--- src/rtl/cu_tile_scheduler.sv ---
// cu_tile_scheduler
//   Sequences a tiled attention job over a compute unit: for every
//   (q_idx, kv_idx) pair it fetches the Q/K tiles, runs the QK phase, fetches
//   the V tile and runs the SV phase. Result pulses from the compute unit are
//   turned into output-buffer writes. After the last tile the block drains
//   until the compute unit has been quiet for DRAIN_QUIET cycles. A per-state
//   watchdog traps stalled handshakes in a sticky error state.
//
// Ports
//   clk, rst                        clock, synchronous active-high reset
//   i_start, i_abort                job start pulse / abandon job
//   i_num_q, i_num_kv               tile counts, sampled with i_start
//   o_qk_fetch_req/i_qk_fetch_ack   Q/K tile fetch handshake
//   o_v_fetch_req/i_v_fetch_ack     V tile fetch handshake
//   o_cu_valid                      data/index valid to the compute unit
//   i_cu_qk_over, i_cu_over         QK-phase done, SV-phase done pulses
//   i_cu_data_valid                 compute-unit result valid pulse
//   o_q_idx, o_kv_idx               current tile indices
//   o_wr_en, o_wr_addr              output-buffer write strobe / address
//   o_busy, o_done, o_err           job active, completion pulse, sticky error
module cu_tile_scheduler #(
  parameter int CNT_WIDTH   = 8,
  parameter int TIMEOUT     = 1023,
  parameter int DRAIN_QUIET = 16,
  parameter int ADDR_WIDTH  = 10
) (
  input  logic                  clk,
  input  logic                  rst,
  input  logic                  i_start,
  input  logic                  i_abort,
  input  logic [CNT_WIDTH-1:0]  i_num_q,
  input  logic [CNT_WIDTH-1:0]  i_num_kv,
  output logic                  o_qk_fetch_req,
  input  logic                  i_qk_fetch_ack,
  output logic                  o_v_fetch_req,
  input  logic                  i_v_fetch_ack,
  output logic                  o_cu_valid,
  input  logic                  i_cu_qk_over,
  input  logic                  i_cu_over,
  input  logic                  i_cu_data_valid,
  output logic [CNT_WIDTH-1:0]  o_q_idx,
  output logic [CNT_WIDTH-1:0]  o_kv_idx,
  output logic                  o_wr_en,
  output logic [ADDR_WIDTH-1:0] o_wr_addr,
  output logic                  o_busy,
  output logic                  o_done,
  output logic                  o_err
);

  localparam int WD_W = $clog2(TIMEOUT + 1);
  localparam int QW   = $clog2(DRAIN_QUIET + 1);
  localparam logic [WD_W-1:0] WD_LAST   = WD_W'(TIMEOUT - 1);
  localparam logic [QW-1:0]   QUIET_END = QW'(DRAIN_QUIET);

  typedef enum logic [2:0] {
    IDLE     = 3'd0,
    FETCH_QK = 3'd1,
    QK       = 3'd2,
    FETCH_V  = 3'd3,
    SV       = 3'd4,
    DRAIN    = 3'd5,
    ERR      = 3'd6
  } state_t;

  state_t                state_q, state_d;
  logic [CNT_WIDTH-1:0]  num_q_q, num_q_d;
  logic [CNT_WIDTH-1:0]  num_kv_q, num_kv_d;
  logic [CNT_WIDTH-1:0]  q_idx_q, q_idx_d;
  logic [CNT_WIDTH-1:0]  kv_idx_q, kv_idx_d;
  logic [WD_W-1:0]       wd_q, wd_d;
  logic [QW-1:0]         quiet_q, quiet_d;
  logic                  qk_req_q, qk_req_d;
  logic                  v_req_q, v_req_d;
  logic                  cu_valid_q, cu_valid_d;
  logic                  wr_en_q, wr_en_d;
  logic [ADDR_WIDTH-1:0] wr_addr_q, wr_addr_d;
  logic                  busy_q, busy_d;
  logic                  done_q, done_d;
  logic                  err_q, err_d;

  logic                  timeout_hit;
  logic                  watched;
  logic [QW-1:0]         quiet_inc;

  always_comb begin
    state_d   = state_q;
    num_q_d   = num_q_q;
    num_kv_d  = num_kv_q;
    q_idx_d   = q_idx_q;
    kv_idx_d  = kv_idx_q;
    quiet_d   = '0;
    done_d    = 1'b0;
    // The address advances in the cycle after a write is presented, so the
    // strobe and the address it targets appear together.
    wr_addr_d = wr_addr_q + ADDR_WIDTH'(wr_en_q);
    wr_en_d   = i_cu_data_valid && (state_q != IDLE) && (state_q != ERR);

    timeout_hit = (wd_q == WD_LAST);
    quiet_inc   = quiet_q + QW'(1);
    watched     = (state_q == FETCH_QK) || (state_q == QK) ||
                  (state_q == FETCH_V)  || (state_q == SV);

    case (state_q)
      IDLE: begin
        if (i_start && !i_abort) begin
          if ((i_num_q != '0) && (i_num_kv != '0)) begin
            num_q_d   = i_num_q;
            num_kv_d  = i_num_kv;
            q_idx_d   = '0;
            kv_idx_d  = '0;
            wr_addr_d = '0;
            state_d   = FETCH_QK;
          end else begin
            done_d = 1'b1;
          end
        end
      end
      FETCH_QK: begin
        if (i_qk_fetch_ack)   state_d = QK;
        else if (timeout_hit) state_d = ERR;
      end
      QK: begin
        if (i_cu_qk_over)     state_d = FETCH_V;
        else if (timeout_hit) state_d = ERR;
      end
      FETCH_V: begin
        if (i_v_fetch_ack)    state_d = SV;
        else if (timeout_hit) state_d = ERR;
      end
      SV: begin
        if (i_cu_over) begin
          if (kv_idx_q == num_kv_q - CNT_WIDTH'(1)) begin
            kv_idx_d = '0;
            q_idx_d  = q_idx_q + CNT_WIDTH'(1);
            if (q_idx_q == num_q_q - CNT_WIDTH'(1)) state_d = DRAIN;
            else                                      state_d = FETCH_QK;
          end else begin
            kv_idx_d = kv_idx_q + CNT_WIDTH'(1);
            state_d  = FETCH_QK;
          end
        end else if (timeout_hit) begin
          state_d = ERR;
        end
      end
      DRAIN: begin
        if (!i_cu_data_valid) begin
          quiet_d = quiet_inc;
          if (quiet_inc == QUIET_END) begin
            state_d = IDLE;
            done_d  = 1'b1;
          end
        end
      end
      ERR: state_d = ERR;
      default: state_d = IDLE;
    endcase

    // Abort wins over any same-cycle handshake: indices keep their
    // pre-abort values and no completion is reported.
    if (i_abort && (state_q != ERR)) begin
      state_d  = IDLE;
      q_idx_d  = q_idx_q;
      kv_idx_d = kv_idx_q;
      done_d   = 1'b0;
    end

    if ((state_d != state_q) || !watched) wd_d = '0;
    else                                  wd_d = wd_q + WD_W'(1);

    // Outputs follow the next state so they line up with the registered state.
    qk_req_d   = (state_d == FETCH_QK);
    v_req_d    = (state_d == FETCH_V);
    cu_valid_d = (state_d == QK);
    busy_d     = (state_d != IDLE) && (state_d != ERR);
    err_d      = (state_d == ERR);
  end

  always_ff @(posedge clk) begin
    if (rst) begin
      state_q    <= IDLE;
      num_q_q    <= '0;
      num_kv_q   <= '0;
      q_idx_q    <= '0;
      kv_idx_q   <= '0;
      wd_q       <= '0;
      quiet_q    <= '0;
      qk_req_q   <= 1'b0;
      v_req_q    <= 1'b0;
      cu_valid_q <= 1'b0;
      wr_en_q    <= 1'b0;
      wr_addr_q  <= '0;
      busy_q     <= 1'b0;
      done_q     <= 1'b0;
      err_q      <= 1'b0;
    end else begin
      state_q    <= state_d;
      num_q_q    <= num_q_d;
      num_kv_q   <= num_kv_d;
      q_idx_q    <= q_idx_d;
      kv_idx_q   <= kv_idx_d;
      wd_q       <= wd_d;
      quiet_q    <= quiet_d;
      qk_req_q   <= qk_req_d;
      v_req_q    <= v_req_d;
      cu_valid_q <= cu_valid_d;
      wr_en_q    <= wr_en_d;
      wr_addr_q  <= wr_addr_d;
      busy_q     <= busy_d;
      done_q     <= done_d;
      err_q      <= err_d;
    end
  end

  assign o_qk_fetch_req = qk_req_q;
  assign o_v_fetch_req  = v_req_q;
  assign o_cu_valid     = cu_valid_q;
  assign o_q_idx        = q_idx_q;
  assign o_kv_idx       = kv_idx_q;
  assign o_wr_en        = wr_en_q;
  assign o_wr_addr      = wr_addr_q;
  assign o_busy         = busy_q;
  assign o_done         = done_q;
  assign o_err          = err_q;

endmodule

--- config.mk ---
export PLATFORM = asap7
export DESIGN_NAME = cu_tile_scheduler
export DESIGN_NICKNAME = d
export VERILOG_FILES = /design/src/rtl/cu_tile_scheduler.sv
export SDC_FILE = /design/constraint.sdc
export NUM_CORES = 1
export LEC_CHECK = 0
export BUFFER_PORTS_ARGS = -buffer_cell BUFx4_ASAP7_75t_R
export CAP_MARGIN = 20
export CORE_ASPECT_RATIO = 0.5
export CORE_MARGIN = 1.5
export CORE_UTILIZATION = 45
export CORNER = WC
export CTS_CLUSTER_SIZE = 14
export DETAILED_ROUTE_END_ITERATION = 8
export PLACE_DENSITY = 0.66
export RECOVER_POWER = 50
export REMOVE_ABC_BUFFERS = 1
export SYNTH_ARGS = -nofsm -noshare
export SYNTH_HDL_FRONTEND = slang
export SYNTH_SLANG_ARGS = --single-unit
--- constraint.sdc ---
# times in ps, capacitances in fF
create_clock -name clk -period 1050 [get_ports clk]
set_input_delay 0 -clock clk [delete_from_list [all_inputs] [get_ports clk]]
set_output_delay 0 -clock clk [all_outputs]
set_load 5 [all_outputs]
==> impl_metrics.env, run 1 <==
export IMPL_outcome="finished, final reports clean"
export IMPL_n_antenna_cell=0
export IMPL_finalClockSkew_ps=6.10
export IMPL_io_pins=58
export IMPL_maxCapViolCount=0
export IMPL_synthAdderAreaFrac_pct=0
export IMPL_leakage_nw=920
export IMPL_fin_nets=559
export IMPL_drv_slew=0
export IMPL_drt_pass1_iterations=4
export IMPL_stdcell_count=597
export IMPL_hold_path_depth=5
export IMPL_synth_simple_area_share_pct=32.9
export IMPL_synth_seq_cells=67
export IMPL_fillers=669
export IMPL_worst_slew_pin_slew_ps=228
export IMPL_syn_to_final_growth_pct=15.4
export IMPL_yosysTopAreaCell="DFFHQNx1"
export IMPL_die_y_um=11.1
export IMPL_synth_top_area_share_pct=33.2
export IMPL_drc=0
export IMPL_vias_per_cell=7.22
export IMPL_place_inst=542
export IMPL_io_buffers=57
export IMPL_final_antenna_net_count=0
export IMPL_grt_pass1_vias=3872
export IMPL_numCtsBuffers=9
export IMPL_cts_root_buf="BUFx4"
export IMPL_grt_overflow_total=0
export IMPL_finalSetupViolations=0
export IMPL_rsz0062_at_grt="no"
export IMPL_clock_path_buffers=2
export IMPL_grt_pass1_wl_mm=1.81
export IMPL_layout_common_cells="67 x DFFHQNx1, 66 x BUFx4, 57 x NAND2x1"
export IMPL_critPathCaptureType="flop"
export IMPL_synth_seq_area_share_pct=33.2
export IMPL_vias=4309
export IMPL_drive_gt1_share_pct=39.3
export IMPL_cp_data_required_time_ps=1120
export IMPL_clock_latency_ps=91
export IMPL_period_minus_slack_ps=661
export IMPL_rr_worst_depth=7
export IMPL_wl_per_cell_um=1.86
export IMPL_hpwlAfterDp_um=825
export IMPL_post_route_util_pct=53.7
export IMPL_ir_drop_v=0.000731
export IMPL_synth_cells=467
export IMPL_cp_start_kind="flop"
export IMPL_critical_path_class="flop to flop"
export IMPL_fin_tns_setup_ps=0
export IMPL_power_density_nw_per_um2=1960
export IMPL_fin_crit_sh_pct=63.0
export IMPL_tritoncts="built"
export IMPL_synth_xor_area_share_pct=9.29
export IMPL_layout_commonest_cell="DFFHQNx1"
export IMPL_die_area_sq_um=212
export IMPL_rows=29
export IMPL_syn_cell_area_sq_um=58.8
export IMPL_synth_area_leaders="DFFHQNx1 33%, NAND2x1 8.5%, XNOR2x2 5.7%"
export IMPL_cts_htree_levels=3
export IMPL_place_congestion=0.542
export IMPL_ys_warn_count=1
export IMPL_grtUsageTotal_pct=6.48
export IMPL_initial_core_util_pct=46.5
export IMPL_maxSlewHeadroom_pct=28.8
export IMPL_first_iter_violations=83
export IMPL_synth_cell_type_count=44
export IMPL_synth_compound_area_share_pct=15.2
export IMPL_fin_ws_ps=389
export IMPL_cp_arrival_ps=731
export IMPL_ys_flop_type="DFFHQNx1"
export IMPL_cts_sinks=67
export IMPL_synth_area_per_cell_sq_um=0.126
export IMPL_worstPathMaxFanout=35
export IMPL_dieWidth_um=19.2
export IMPL_hold_path_class="primary input to flop"
export IMPL_hold_viol_final=0
export IMPL_grt_start_max_net_pins=36
export IMPL_max_freq_ghz=1.51
export IMPL_totalWireLength_mm=1.11
export IMPL_synthArstFlopShare_pct=0
export IMPL_pre_cts_slack_ps=396
export IMPL_synth_comb_area_leader="simple AND/OR/NAND/NOR gates"
export IMPL_fp_coreArea_sq_um=126
export IMPL_clk_pin_slew_ps=33
## final cells by class
cell class,instances,area [sq um],area share (%)
well taps,58,1.69,2.49
multi-input cells,311,33.8,49.7
repair buffers,98,8.81,13.0
clock buffers,14,1.87,2.75
flip-flops and latches,67,19.5,28.8
inverters,47,2.07,3.05
clock inverters,2,0.146,0.215
## worst max-delay path: stages (launching register included)
cell	delay, ps
DFFHQNx1	161
NAND2x1	82
OR2x2	56
OR3x1	29
BUFx2	114
OAI21x1	99
NAND2x1	50
AND3x1	45
## worst paths after layout
kind | slack [ps] | from | to
worst max-delay path | 389 | state_q[1]$_SDFF_PP0_ | o_q_idx[6]$_SDFFE_PP0P_
worst min-delay path | 8 | i_cu_over | o_v_fetch_req$_SDFF_PP0_
worst max register to register | 389 | state_q[1]$_SDFF_PP0_ | o_q_idx[6]$_SDFFE_PP0P_
worst min register to register | 98 | quiet_q[3]$_SDFF_PP0_ | quiet_q[3]$_SDFF_PP0_
## flip-flops by register name, indices dropped and copies added, names as in the netlist, 3 cells and up
signal	flops
o_wr_addr	10
wd_q	10
num_kv_q	8
num_q_q	8
o_kv_idx	8
o_q_idx	8
quiet_q	5
state_q	3
## layer usage
metal,part of all wire (%),track usage (%),routed length (um),vias to the layer above
M1,-,-,-,1753
M2,44,15.6,494,2303
M3,45,11.8,498,207
M4,7.5,2.26,84,46
M5,3.1,1.91,35,0
M6,0,0,0,0
M7,0,0,0,-
## synthesized netlist by cell type, drive strengths merged (8+ instances only)
master	count
DFFHQN	67
NAND2	58
INV	47
BUF	42
AND3	36
OR5	25
OA211	22
XNOR2	22
OR3	20
OR4	17
AND2	15
OAI21	15
AO21	13
XOR2	12
OR2	10
OA21	8
## through the flow
stage	total power, mW	cell area (sq um)	hold WS, ps
detailed placement	0.0852	63.0	37.6
global route	0.137	67.9	4.98
global placement	0.0851	63.0	37.6
finish	0.133	67.9	7.78
CTS	0.133	67.9	4.22
floorplan	0.0806	55.4	-8.68
## where the power goes
part | total, mW | internal [mW] | leakage (nW) | switching [mW]
Clock | 0.0481 | 0.0266 | 35.8 | 0.0214
Combinational | 0.0220 | 0.0116 | 712 | 0.00968
Sequential | 0.0627 | 0.0608 | 172 | 0.00174
## what timing repair did
action                    CTS  global route
resized for setup           0             0
hold buffers               39             0
hold endpoints to repair   30             0
setup buffers               0             0
## cells by family after synthesis
logic type             after synthesis
buffers and inverters               89
XOR/XNOR                            34
flip-flops                          67
AND/OR/NAND/NOR                    202
AO/OA/AOI/OAI                       75
Power figures use the tool's default switching activity.
==> run 2: changes to the inputs <==
Settings changed: ABC_AREA set to 1.
Clock period 1050 ps to 650 ps, I/O delays scaled along.
==> run 2 against run 1 <==
  * Sequential power grew 61%
  * Via count is essentially flat
  * Hold slack lost 3.1 ps
  * Die area grew 4.7%
  * Cell area grew 8.8%
  * Core utilization grew 1.1 points
  * Flip-flop and latch count is the same
  * Register-to-register slack lost 340 ps
==> impl_metrics.env, run 2 <==
export IMPL_rr_worst_depth=12
export IMPL_synth_top_area_share_pct=31.3
export IMPL_clk_pin_slew_ps=34
export IMPL_cp_top_family="simple AND/OR/NAND/NOR gates"
export IMPL_ys_warn_count=1
export IMPL_critical_path_class="flop to flop"
export IMPL_grt_pass1_wl_mm=1.85
export IMPL_path_depth=12
export IMPL_grt_overflow_total=0
export IMPL_period_minus_slack_ps=602
export IMPL_leakage_nw=984
export IMPL_stdcell_count=674
export IMPL_cts_root_buf="BUFx4"
export IMPL_finalClockSkew_ps=6.84
export IMPL_drc=0
export IMPL_busiest_layer="M2"
export IMPL_max_freq_ghz=1.66
export IMPL_hold_path_depth=4
export IMPL_wl_m4_um=68
export IMPL_synthArstFlopShare_pct=0
export IMPL_r2r_start="num_q_q[0]$_SDFFE_PP0P_"
export IMPL_final_antenna_net_count=0
export IMPL_grt_start_max_net_pins=19
export IMPL_synth_simple_area_share_pct=34.5
export IMPL_maxCapViolCount=0
export IMPL_ir_drop_v=0.00174
export IMPL_syn_to_final_growth_pct=18.5
export IMPL_layout_common_cells="97 x INVx1, 67 x DFFHQNx1, 66 x BUFx4"
export IMPL_n_antenna_cell=0
export IMPL_placed_cell_area_sq_um=68.8
export IMPL_m3_usage_pct=11.2
export IMPL_power_density_nw_per_um2=3240
export IMPL_wl_m2_um=551
export IMPL_crit_slowest_cell="DFFHQNx1"
export IMPL_fin_tns_setup_ps=0
export IMPL_synth_common_cells="95 x INVx1, 67 x DFFHQNx1, 54 x NOR2x1"
export IMPL_synth_area_leaders="DFFHQNx1 31%, NOR2x1 7.6%, INVx1 6.7%"
export IMPL_grtUsageTotal_pct=6.55
export IMPL_synth_compound_area_share_pct=18.5
export IMPL_worstPathMaxFanout=10
export IMPL_totalWireLength_mm=1.15
export IMPL_wl_m3_um=478
export IMPL_place_inst=622
export IMPL_initial_core_util_pct=46.3
export IMPL_multi_input_area_sq_um=36.7
export IMPL_place_congestion=0.553
export IMPL_fin_crit_sh_pct=92.6
export IMPL_worst_slew_pin_slew_ps=218
export IMPL_hpwlAfterDp_um=903
export IMPL_cp_data_required_time_ps=732
export IMPL_max_stage_delay_ps=118
export IMPL_outcome="finished, final reports clean"
export IMPL_final_area_sq_um=73.9
export IMPL_synth_area_per_cell_sq_um=0.121
export IMPL_fp_coreArea_sq_um=135
export IMPL_clock_latency_ps=92
export IMPL_finalSetupViolations=0
export IMPL_fillers=743
export IMPL_vias_per_cell=6.40
export IMPL_die_y_um=11.3
export IMPL_cp_start_kind="flop"
export IMPL_crit_chain="NAND2x2 > NOR2x2 > NAND2x2 > OAI21x1 > INVx1 > OAI21x1 > NAND2x1 > NAND3x1 > OAI21x1 > NAND2x2 > OAI21x1 > NOR3x1"
export IMPL_cp_num_buf_inv=1
export IMPL_fin_nets=634
export IMPL_wl_per_cell_um=1.70
export IMPL_hold_path_class="primary input to flop"
export IMPL_dieWidth_um=19.6
export IMPL_hold_viol_final=0
export IMPL_synthAdderAreaFrac_pct=0
export IMPL_synth_xor_area_share_pct=5.92
export IMPL_grt_pass1_vias=3951
export IMPL_grtUsagem4_pct=1.93
export IMPL_numCtsBuffers=9
export IMPL_die_area_sq_um=222
export IMPL_drive_gt1_share_pct=33.2
export IMPL_io_pins=58
export IMPL_synth_most_common_cell="INVx1"
export IMPL_grtUsagem2_pct=16.7
export IMPL_rows=30
export IMPL_ys_flop_type="DFFHQNx1"
export IMPL_vias=4312
export IMPL_critPathCaptureType="flop"
export IMPL_synth_cell_type_count=36
export IMPL_layout_commonest_cell="INVx1"
export IMPL_cp_common_cell="OAI21x1"
export IMPL_synth_cells=515
export IMPL_synth_comb_area_leader="simple AND/OR/NAND/NOR gates"
export IMPL_drv_slew=0
export IMPL_synth_seq_cells=67
export IMPL_synth_seq_area_share_pct=31.3
export IMPL_syn_cell_area_sq_um=62.3
export IMPL_drt_pass1_iterations=3
export IMPL_cp_arrival_ps=684
export IMPL_postCtsSetupBuffers=0
export IMPL_hp_start="rst"
export IMPL_regArea_sq_um=19.5
export IMPL_io_buffers=57
export IMPL_cts_sinks=67
export IMPL_cts_htree_levels=3
export IMPL_first_iter_violations=60
export IMPL_clock_path_buffers=2
export IMPL_rsz0062_at_grt="no"
export IMPL_yosysTopAreaCell="DFFHQNx1"
export IMPL_startpoint="num_q_q[0]$_SDFFE_PP0P_"
export IMPL_maxSlewHeadroom_pct=32.0
export IMPL_hold_ws_ps=4.66
export IMPL_tritoncts="built"
==> run 2: cell types whose count changed in the layout (fill, tap and decap cells not counted), sizes merged, moves of 9 or more <==
cell   previous run  this run
AOI21             3        18
INV              49       100
NAND3             2        17
NOR2              7        57
NOR3              4        18
OA21              8        32
OA211            22         1
OAI21            15        30
OR2              10         1
OR3              20         4
OR4              17         2
OR5              25         0
XNOR2            22         4
==> run 2: routing by layer <==
layer	share of wire, %	up-vias
M2	48	2276
M3	42	171
M1	-	1818
M4	5.9	47
M6	0	0
M7	0	-
M5	4.4	0
==> run 2: cells by family after synthesis <==
group,after synthesis
simple gates,204
buf+inv,115
compound gates,106
flops,67
xor+xnor,23
==> run 2: final timing paths <==
check / slack [ps] / end
worst max-delay path: 48 / wd_q[6]$_SDFF_PP0_
worst min-delay path: 5 / o_done$_SDFF_PP0_
worst max register to register: 48 / wd_q[6]$_SDFF_PP0_
worst min register to register: 92 / o_q_idx[2]$_SDFFE_PP0P_
==> run 2: repair_timing <==
action                                 CTS  global route
endpoints found under the hold margin   28             0
gates resized for setup                  0             0
hold buffers                            36             0
==> run 2: stage by stage <==
stage	worst slack [ps]	total power [mW]	util (%)
2_1_floorplan	59.8	0.136	-
3_3_place_gp	67.2	0.144	51.0
3_5_place_dp	58.2	0.144	51.0
4_1_cts	51.8	0.241	54.9
5_1_grt	14.4	0.246	54.8
6_report	48.4	0.239	54.8
==> run 2: worst register-to-register path, stage delays in order (launching register included) <==
cell and delay [ps]:
DFFHQNx1 118, NAND2x2 60, NOR2x2 38, NAND2x2 29, OAI21x1 26, INVx1 22, OAI21x1 17, NAND2x1 24
NAND3x1 22, OAI21x1 46, NAND2x2 34, OAI21x1 106, NOR3x1 52
==> run 2: area by class of cell <==
class / count / area share [%]
clock buffers: 14 / 3.26
inverters: 98 / 5.82
clock inverters: 2 / 0.237
flip-flops and latches: 67 / 26.4
well taps: 60 / 2.37
repair buffers: 100 / 12.2
multi-input cells: 333 / 49.7
==> run 2: report_power, final <==
group	internal [mW]	switching, mW	total (mW)	leakage (nW)
sequential	0.0980	0.00292	0.101	172
combinational	0.0190	0.0220	0.0417	762
clock	0.0599	0.0366	0.0966	50.2
==> run 3: changes to the inputs <==
Settings changed: PLACE_DENSITY 0.66 to 0.68.
Clock period 650 ps to 548 ps, I/O delays scaled along.
==> run 3 against run 2 <==
  * Cell area rose by 0.91%
  * Sequential power rose by 18%
  * Sequential share of layout area fell by 0.24 points
  * Cell count rose by 3.1%
  * Via count rose by 2.7%
  * Wire length rose by 0.26%
==> impl_metrics.env, run 3 (synthesis results as in run 2) <==
export IMPL_crit_chain="INVx2 > NAND2x1 > NOR2x1 > NOR2x1 > INVx2 > OAI21x1 > INVx1 > AOI21x1 > OAI21x1 > AOI21x1 > OAI21x1 > BUFx6f > NOR3x1"
export IMPL_initial_core_util_pct=46.3
export IMPL_finalSetupViolations=0
export IMPL_drc=0
export IMPL_critical_path_class="flop to flop"
export IMPL_die_y_um=11.3
export IMPL_numCtsBuffers=9
export IMPL_totalWireLength_mm=1.15
export IMPL_hpwlAfterDp_um=924
export IMPL_period_minus_slack_ps=525
export IMPL_cp_data_required_time_ps=618
export IMPL_vias=4428
export IMPL_layout_commonest_cell="INVx1"
export IMPL_fp_coreArea_sq_um=135
export IMPL_max_stage_delay_ps=112
export IMPL_io_buffers=57
export IMPL_fin_nets=655
export IMPL_syn_to_final_growth_pct=19.6
export IMPL_grt_pass1_wl_mm=1.89
export IMPL_maxSlewHeadroom_pct=61.7
export IMPL_drv_slew=0
export IMPL_rows=30
export IMPL_clk_pin_slew_ps=34
export IMPL_ir_drop_v=0.00188
export IMPL_maxCapViolCount=0
export IMPL_final_antenna_net_count=0
export IMPL_p_total_mw=0.242
export IMPL_cp_start_kind="flop"
export IMPL_max_freq_ghz=1.91
export IMPL_cts_root_buf="BUFx4"
export IMPL_place_congestion=0.553
export IMPL_die_area_sq_um=222
export IMPL_clock_latency_ps=91
export IMPL_critPathCaptureType="flop"
export IMPL_first_iter_violations=105
export IMPL_worst_slew_pin_slew_ps=122
export IMPL_cp_num_buf_inv=4
export IMPL_hold_viol_final=0
export IMPL_crit_slowest_cell="DFFHQNx1"
export IMPL_n_antenna_cell=0
export IMPL_layout_common_cells="96 x INVx1, 67 x DFFHQNx1, 66 x BUFx4"
export IMPL_worstPathMaxFanout=10
export IMPL_fin_crit_sh_pct=95.7
export IMPL_cp_arrival_ps=595
export IMPL_leakage_nw=992
export IMPL_cts_resized=0
export IMPL_hold_path_class="primary input to flop"
export IMPL_power_density_nw_per_um2=3250
export IMPL_cts_htree_levels=3
export IMPL_tritoncts="built"
export IMPL_grt_start_max_net_pins=18
export IMPL_io_pins=58
export IMPL_grt_overflow_total=0
export IMPL_dieWidth_um=19.6
export IMPL_cts_sinks=67
export IMPL_rsz0062_at_grt="yes"
export IMPL_grtUsageTotal_pct=6.64
export IMPL_outcome="finished, final reports clean"
export IMPL_post_route_util_pct=55.3
export IMPL_clock_path_buffers=2
export IMPL_drt_pass1_iterations=3
export IMPL_cp_common_cell="OAI21x1"
export IMPL_cp_top_family="buffers and inverters"
export IMPL_wl_per_cell_um=1.66
export IMPL_finalClockSkew_ps=6.02
export IMPL_vias_per_cell=6.37
export IMPL_grt_pass1_vias=4054
export IMPL_drive_gt1_share_pct=35.7
==> run 3: layer usage <==
metal / GRT usage, % / wire, um / part of all wire, % / vias up
M3: 11.7 / 493 / 43 / 202
M6: 0 / 0 / 0 / 0
M1: - / - / - / 1860
M5: 2.06 / 48 / 4.2 / 0
M4: 2.00 / 91 / 7.9 / 50
M2: 16.6 / 520 / 45 / 2316
M7: 0 / 0 / 0 / -
==> run 3: tightest hold or removal path, cell delays in order <==
cell	delay, ps
BUFx2	23
BUFx4	37
BUFx2	28
OA21x2	34
==> run 3: cell type report <==
class,instances,area [sq um]
well taps,60,1.75
clock inverters,4,0.321
multi-input cells,333,36.7
inverters,98,4.32
fillers,733,60.2
repair buffers,121,10.7
clock buffers,12,1.14
flip-flops and latches,67,19.5
==> run 3: where the power goes <==
group	internal, mW	leakage [nW]	switching, mW
sequential	0.116	172	0.00270
clock	0.0299	22.6	0.0409
combinational	0.0242	797	0.0272
==> run 3: metrics by stage <==
step	TNS (ps)	hold WS, ps	cells	setup WS (ps)	instance area (sq um)
3_5_place_dp	0	54.1	639	16.6	70.1
5_1_grt	-1.03	1.92	695	-0.785	74.5
3_3_place_gp	0	53.2	639	24.4	70.1
4_1_cts	0	4.29	691	15.6	74.2
2_1_floorplan	-310	-4.65	498	-42.2	60.6
6_report	0	7.15	695	23.4	74.5
==> run 3: repair_timing <==
| item | in CTS | in global routing |
|---|---|---|
| setup buffers | 0 | 4 |
| endpoints found under the setup margin | 0 | 15 |
| hold buffers | 36 | 0 |
| endpoints found under the hold margin | 26 | 0 |
==> run 3: worst paths after layout <==
kind	depth (start not counted)	startpoint	slack [ps]	endpoint
worst min register to register	1	o_q_idx[2]$_SDFFE_PP0P_	92	o_q_idx[2]$_SDFFE_PP0P_
worst min-delay path	4	i_num_q[3]	7	num_q_q[3]$_SDFFE_PP0P_
worst max register to register	13	state_q[1]$_SDFF_PP0_	23	wd_q[4]$_SDFF_PP0_
worst max-delay path	13	state_q[1]$_SDFF_PP0_	23	wd_q[4]$_SDFF_PP0_
